===== config.mk =====
export PLATFORM = ihp-sg13g2
export DESIGN_NAME = result_collector
export DESIGN_NICKNAME = d
export VERILOG_FILES = /design/src/rtl/result_collector.sv
export SDC_FILE = /design/constraint.sdc
export NUM_CORES = 1
export LEC_CHECK = 0
export BUFFER_PORTS_ARGS = -buffer_cell sg13g2_buf_2
export CAP_MARGIN = 20
export CORE_MARGIN = 24
export CORE_UTILIZATION = 45
export DETAILED_ROUTE_END_ITERATION = 16
export SETUP_SLACK_MARGIN = 0.2
export SLEW_MARGIN = 5
export SYNTH_ARGS = -nofsm -noshare
export SYNTH_HDL_FRONTEND = slang
export SYNTH_SLANG_ARGS = --single-unit

===== constraint.sdc =====
create_clock -name clk -period 4.9 [get_ports clk]
set_input_delay 0.735 -clock clk [delete_from_list [all_inputs] [get_ports clk]]
set_output_delay 0.735 -clock clk [all_outputs]
set_load 0.1 [all_outputs]

===== src/rtl/result_collector.sv =====
// result_collector: three per-channel result FIFOs merged round-robin onto one backpressured memory write port.
module result_collector #(
  parameter int FIFO_DEPTH = 4,
  parameter int ADDR_W = 16,
  parameter int DATA_W = 8
) (
  input  logic              clk,
  input  logic              rst,
  input  logic              in_we_0,
  input  logic              in_we_1,
  input  logic              in_we_2,
  input  logic [ADDR_W-1:0] in_addr_0,
  input  logic [ADDR_W-1:0] in_addr_1,
  input  logic [ADDR_W-1:0] in_addr_2,
  input  logic [DATA_W-1:0] in_y_0,
  input  logic [DATA_W-1:0] in_y_1,
  input  logic [DATA_W-1:0] in_y_2,
  output logic              mem_we,
  output logic [1:0]        mem_sel,
  output logic [ADDR_W-1:0] mem_addr,
  output logic [DATA_W-1:0] mem_data,
  input  logic              mem_ready,
  output logic [2:0]        overflow,
  output logic              busy,
  output logic [17:0]       wr_count
);
  localparam int AW = $clog2(FIFO_DEPTH);
  localparam int W = ADDR_W + DATA_W;
  typedef enum logic {IDLE, VALID} state_t;
  state_t state, state_n;
  logic [2:0] we, ne, full, pop, push;
  logic [W-1:0] word [3];
  logic [W-1:0] fifo [3][FIFO_DEPTH];
  logic [AW:0] wp [3];
  logic [AW:0] rp [3];
  logic [1:0] last, c1, c2, grant;
  logic load;
  function automatic logic [1:0] nxt(input logic [1:0] x);
    return (x == 2'd2) ? 2'd0 : x + 2'd1;
  endfunction
  assign we = {in_we_2, in_we_1, in_we_0};
  assign word[0] = {in_addr_0, in_y_0};
  assign word[1] = {in_addr_1, in_y_1};
  assign word[2] = {in_addr_2, in_y_2};
  // Arbitration sees pre-push FIFO state; a full FIFO popped this edge still accepts a push.
  always_comb begin
    c1 = nxt(last);
    c2 = nxt(c1);
    for (int k = 0; k < 3; k++) begin
      ne[k] = wp[k] != rp[k];
      full[k] = (wp[k] ^ rp[k]) == {1'b1, {AW{1'b0}}};
    end
    grant = ne[c1] ? c1 : ne[c2] ? c2 : last;
    load = (state == IDLE || mem_ready) && |ne;
    for (int k = 0; k < 3; k++) begin
      pop[k] = load && grant == 2'(k);
      push[k] = we[k] && (!full[k] || pop[k]);
    end
  end
  always_comb state_n = load ? VALID : (state == VALID && mem_ready) ? IDLE : state;
  always_comb begin
    mem_we = state == VALID;
    busy = |ne || mem_we;
  end
  always_ff @(posedge clk or posedge rst)
    if (rst) state <= IDLE;
    else state <= state_n;
  always_ff @(posedge clk)
    for (int k = 0; k < 3; k++)
      if (push[k]) fifo[k][wp[k][AW-1:0]] <= word[k];
  always_ff @(posedge clk or posedge rst) begin
    if (rst) begin
      for (int k = 0; k < 3; k++) begin
        wp[k] <= '0;
        rp[k] <= '0;
      end
      last <= 2'd2;
      mem_sel <= '0;
      mem_addr <= '0;
      mem_data <= '0;
      overflow <= '0;
      wr_count <= '0;
    end else begin
      for (int k = 0; k < 3; k++) begin
        if (push[k]) wp[k] <= wp[k] + (AW+1)'(1);
        if (pop[k]) rp[k] <= rp[k] + (AW+1)'(1);
        overflow[k] <= overflow[k] | (we[k] & full[k] & ~pop[k]);
      end
      if (load) begin
        {mem_addr, mem_data} <= fifo[grant][rp[grant][AW-1:0]];
        mem_sel <= grant;
        last <= grant;
      end
      if (mem_we && mem_ready) wr_count <= wr_count + 18'd1;
    end
  end
endmodule


Yosys cells after proc, flatten, opt, wreduce, memory -nomap -nowiden
Memories as Yosys holds them, arrays and structs flattened.
Index checks and enable logic that the tools add are counted.
{"block": "word_totals", "inputBits": 78, "output_inout_bits": 49, "mem_bits_rw": 288, "reg_bits": 68, "mem_count": 1}
{"block": "op_classes", "n_addsub": 9, "n_eq_ne": 10, "order_cmp": 10, "bitwise": 21, "mux": 28, "n_reduce_logical": 22}
{"memory": "fifo", "depth": 3, "width": 96, "rd": 1, "rd_clocked_by_memory_dff": 0, "write_ports": 3, "line_no": "33", "rtl": "logic [W-1:0] fifo [3][FIFO_DEPTH];"}
{"operator": "$mux 96", "n": 3}
{"operator": "$demux 24 s2", "n": 3}
{"operator": "$mux 24", "n": 5}
{"operator": "$bmux 24 s2", "n": 1}
{"operator": "$add 18x1->18 const B", "n": 1}
{"operator": "$add 3x1->3 const B", "n": 6}
{"operator": "$ge 3x3->1 const B", "n": 5}
{"operator": "$not 2->3", "n": 5}
{"operator": "$mux 2", "n": 6}
{"operator": "$logic_and 1x1->1", "n": 11}
{"operator": "$eq 3x3->1 const B", "n": 3}
{"operator": "$lt 3x1->1 const B", "n": 3}
{"operator": "$ne 3x3->1", "n": 3}
{"operator": "$xor 3x3->3", "n": 3}
{"operator": "$mux 1", "n": 7}
{"operator": "$and 1x1->1", "n": 6}
{"operator": "$bmux 3 s2", "n": 1}
{"operator": "$eq 2x2->1 const B", "n": 3}
{"operator": "$lt 2x3->1 const B", "n": 2}
{"operator": "$logic_or 1x1->1", "n": 5}
{"operator": "$add 2x1->2 const B", "n": 2}
{"operator": "$bmux 1 s2", "n": 2}
{"operator": "$not 1->1", "n": 4}
{"operator": "$logic_not 1->1", "n": 3}
{"operator": "5 further kinds", "n": 7}

Longest topological paths before layout
{"block": "logic_depth", "ltp_word": 16, "depth_mapped": 13, "mapped_depth_nobuf": 8}

Worst setup path after synthesis
No wires, ideal clock.
{"block": "synth_path", "path_kind": "input to register", "start": "input mem_ready", "end": "register wr_count[17]", "stages": 9, "slack_ns": 2.829, "required_time_ns": 4.763, "t_arrival_ns": 1.934, "path_buffers": 1, "path_cell_list": "nand2_1 > nor3_2 > and4_1 > nand3_1 > nor2_1 > and3_1 > buf_2 > nand4_1 > xnor2_1"}
{"block": "synth_via", "elab_chain_len": 1}
{"element": "start: declaration", "line_no": "22", "rtl": "input logic mem_ready,"}
{"element": "$logic_and 1x1->1", "line_no": "94", "rtl": "if (mem_we && mem_ready) wr_count <= wr_count + 18'd1;"}
{"element": "end signal: assignment", "line_no": "94"}
{"element": "end: declaration", "line_no": "25", "rtl": "output logic [17:0] wr_count"}
Every way passes these cells.
A chain may end at the register's enable or synchronous reset.

Worst setup path after layout
{"block": "layout_path", "start": "register rp[3] (netlist name)", "end": "register mem_addr[5]"}
{"block": "layout_via", "elab_chain_len": 13}
{"element": "start: declaration", "line_no": "35", "rtl": "logic [AW:0] rp [3];"}
{"element": "start signal: indexed assignment", "line_no": "86", "rtl": "if (pop[k]) rp[k] <= rp[k] + (AW+1)'(1);"}
{"element": "$ne 3x3->1", "line_no": "50", "rtl": "ne[k] = wp[k] != rp[k];"}
{"element": "$bmux 1 s2", "line_no": "53", "rtl": "grant = ne[c1] ? c1 : ne[c2] ? c2 : last;"}
{"element": "$mux 1 (not written as such)", "line_no": "53"}
{"element": "$mux 2 (2 in series)", "line_no": "53"}
{"element": "$not 2->3 (not written as such)", "line_no": "90", "rtl": "{mem_addr, mem_data} <= fifo[grant][rp[grant][AW-1:0]];"}
{"element": "$bmux 3 s2", "line_no": "90"}
{"element": "$mux 2 (not written as such) (2 in series)", "line_no": "90"}
{"element": "$not 2->3 (not written as such)", "line_no": "90"}
{"element": "$bmux 24 s2", "line_no": "90"}
{"element": "$mux 24 (not written as such) (2 in series)", "line_no": "90"}
{"element": "end signal: assignment", "line_no": "90"}
{"element": "end: declaration", "line_no": "20", "rtl": "output logic [ADDR_W-1:0] mem_addr,"}
Several ways; a longest one is shown, not always the timed one. The select of a mux whose other input is x is not followed.

==> reports/results.ini <==
[place]
dpl_cell_area_um2 = 32240
pre_cts_ws_ps = 1911
io_buffers = 126
gp_congestion = 0.5083
dp_hpwl_mm = 44.10
dp_cells = 1673

[grt]
grt_max_degree = 9
antenna_found_initial = 0
grt_pass1_wl_mm = 86.31
overflow = 0
grt_util_all_layers_pct = 8.030
grt_pass1_vias = 11487

[detailed_routing]
detail_route.wl_per_cell_um = 33.29
totalWireLength_mm = 57.62
drc_errors = 0
antenna_left = 0
metal4_length_mm = 1.187
vias = 10510
first_pass_iters = 5
viasPerCell = 6.072
dr_wl_metal3_mm = 27.73
metal2_length_mm = 28.69
drtIter0Drc = 506
highest_layer = Metal5

[critical_path]
worst_path_most_repeated_cell = buf_1
critPathTopFamily = compound AO/OA/AOI/OAI gates
cp_slowest_cell = a221oi_1
worstPathRequired_ps = 5100
cp-start-kind = flop
critPathBufInv = 4
path_max_fanout = 8
path_class = reg2reg
crit_path_max_incr_delay_ps = 650
crit_chain = xnor2_1, nand3_1, a22oi_1, a21oi_2, a221oi_1, buf_1, buf_1, buf_1, buf_1, mux2_1, a221oi_1, nor3_1
cp.arrival_ps = 3180
cp-end-kind = flop

[power_and_ir_drop]
pwr-share-seq_pct = 47.1
ir_drop_mv = 6.344
switchingPower_w = 0.004022
power_leakage_nw = 2134
power_density_nw_per_um2 = 395.7
p_int_w = 0.009699
fin_total_pwr_w = 0.01372
combPwrFrac_pct = 35.2
p_clk_share_pct = 17.6
p_sw_share_pct = 29.31

[yosys]
synth.cell_area_um2 = 29630
yosysWarnings = 2
syn_area_per_cell_um2 = 23.75
ys_types = 35
synth_ff_type = dfrbpq_1
ys_seq_area_share_pct = 58.69
synth_area_leader_cell = dfrbpq_1
synth_top_cells_by_area = dfrbpq_1 (59%), mux2_1 (21%), a22oi_1 (3.7%)
synth_seq_cells = 355
synth_top_area_share_pct = 58.69
syn_inst = 1248

[sta]
hold_violations = 0
setup_viol = 0
timing.final.crit_share_pct = 60.86
tightest_slew_ps = 855.5
drv_fanout = 0
fin_ws_ps = 1918
slew-limit-headroom_pct = 65.88
layout_min_cycle_time_ps = 2982
fmax_ghz = 0.3353
rsz0062_at_grt = no
final_max_slew_viol_count = 0
tns_ps = 0
finalClockSkew_ps = 13.48

[final_layout]
fin_nets = 1807
final_cells = 1731
antenna-diode-count = 0
finalInstanceArea_um2 = 34680
drive_gt1_share_pct = 11.21
syn2layout_area_growth_pct = 17.01

[die]
ios = 127
die_w_um = 304.6
rows = 67
die_h_um = 304.6
num_tap_cells = 0
core_region_area_um2 = 64920
initial_utilization_pct = 45.65
dieArea_um2 = 92790

[clock_network]
htreeDepth = 3
clk_pin_slew_ps = 30
cts_tree = built
cts_inserted_buffers = 54
cts_sinks = 355
postCtsResizedCells = 0
cts-root-buf = buf_8
cts_hold_buf = 0
clk_latency_ps = 330
cts_setup_buffers = 0
cts_buffer_depth = 3

[flow_run]
maxCapViolations = 0

[outcome]
status = complete, no violations

[hold_path]
min_path_type = reg2reg

worst paths after layout:
kind | start | endpoint | slack (ps) | cells after the start
min | wr_count[17] | wr_count[17] | 280 | 1
max reg2reg | rp[3] | mem_addr[5] | 1920 | 12
max in group asynchronous | rst | rp[7] | 3330 | 5
max | rp[3] | mem_addr[5] | 1920 | 12
min in group asynchronous | rst | wr_count[11] | 770 | 2
min reg2reg | wr_count[17] | wr_count[17] | 280 | 1
registers in the layout, indices dropped and copies added (netlist names):
signal    cells
mem_sel       2
wr_count     18
overflow      3
mem_addr     16
mem_we        1
last          1
mem_data      8
fifo        288
wp            9
rp            9
cell usage after synthesis, types with 2 or more instances:
| cell type | count |
|---|---|
| buf_1 | 25 |
| dfrbpq_1 | 355 |
| mux2_1 | 336 |
| buf_4 | 26 |
| nand4_1 | 3 |
| buf_8 | 24 |
| nor3_1 | 28 |
| buf_16 | 2 |
| buf_2 | 27 |
| o21ai_1 | 7 |
| nor3_2 | 3 |
| a21oi_1 | 3 |
| a221oi_1 | 51 |
| a22oi_1 | 100 |
| xor2_1 | 11 |
| inv_1 | 11 |
| and2_1 | 5 |
| nand2_1 | 65 |
| xnor2_1 | 35 |
| nor2_1 | 38 |
| or2_1 | 5 |
| nand3_1 | 16 |
| and3_1 | 5 |
| a21oi_2 | 3 |
| a21o_1 | 4 |
| nand3b_1 | 2 |
| nand2b_1 | 50 |
worst register-to-register path, delay by kind of cell, from the launching register on:
kind	cells	stage delay (ps)
muxes	1	190
buffers and inverters	4	820
AOI/OAI and AO/OA	4	1140
DFF	1	240
xor gates and xnor gates	1	160
and+or+nand+nor	2	310
power by group through the flow:
| stage | Combinational [W] | Clock, W | Sequential, W |
|---|---|---|---|
| final | 0.00483 | 0.00242 | 0.00647 |
| after floorplan | 0.00366 | 0 | 0.00672 |
| after detailed placement | 0.00481 | 0 | 0.00651 |
| after CTS | 0.00484 | 0.00244 | 0.00648 |
| after global placement | 0.00475 | 0 | 0.00649 |
| after global routing | 0.00527 | 0.00254 | 0.00658 |
final cells by class:
class                      count  area, um2
fill                        3372      30240
sequential                   355      17390
multi-input combinational    776      10710
clock buffer                  58       2435
tie                          288       2090
timing repair buffer         242       1985
inverter                      12      67.13
per-stage QoR:
| stage | hold WS [ps] | util [%] |
|---|---|---|
| after floorplan | 268.1 | - |
| after global placement | 270.3 | 49.67 |
| after detailed placement | 274.3 | 49.67 |
| after CTS | 281.9 | 53.42 |
| after global routing | 291.3 | 53.42 |
| final | 277.8 | 53.42 |
cell usage in the layout, fill, tap and decap left out, drive strengths merged, types with 12 or more instances in the layout:
| master | n |
|---|---|
| a22oi | 100 |
| xnor2 | 35 |
| dfrbpq | 355 |
| nor2 | 39 |
| tiehi | 288 |
| mux2 | 336 |
| buf | 300 |
| inv | 12 |
| nand2 | 66 |
| nand3 | 16 |
| nor3 | 31 |
| a221oi | 51 |
| nand2b | 50 |
logic make-up (layout without fill, tap and decap cells):
kind of cell	Yosys count	count (layout)	synth area share (%)
other cells	1	288	0.02449
mux	336	336	20.57
compound gates	168	168	6.784
flops	355	355	58.69
buf+inv	116	312	5.156
xor+xnor	46	46	2.253
simple gates	226	226	6.515
routing by layer:
metal | global-route usage, % | vias up
Metal1 | - | 5485
Metal2 | 18.29 | 4847
Metal3 | 14.14 | 174
Metal4 | 0.05490 | 4
Metal5 | 0 | -
No activity file was read; power rests on OpenSTA's default activity.
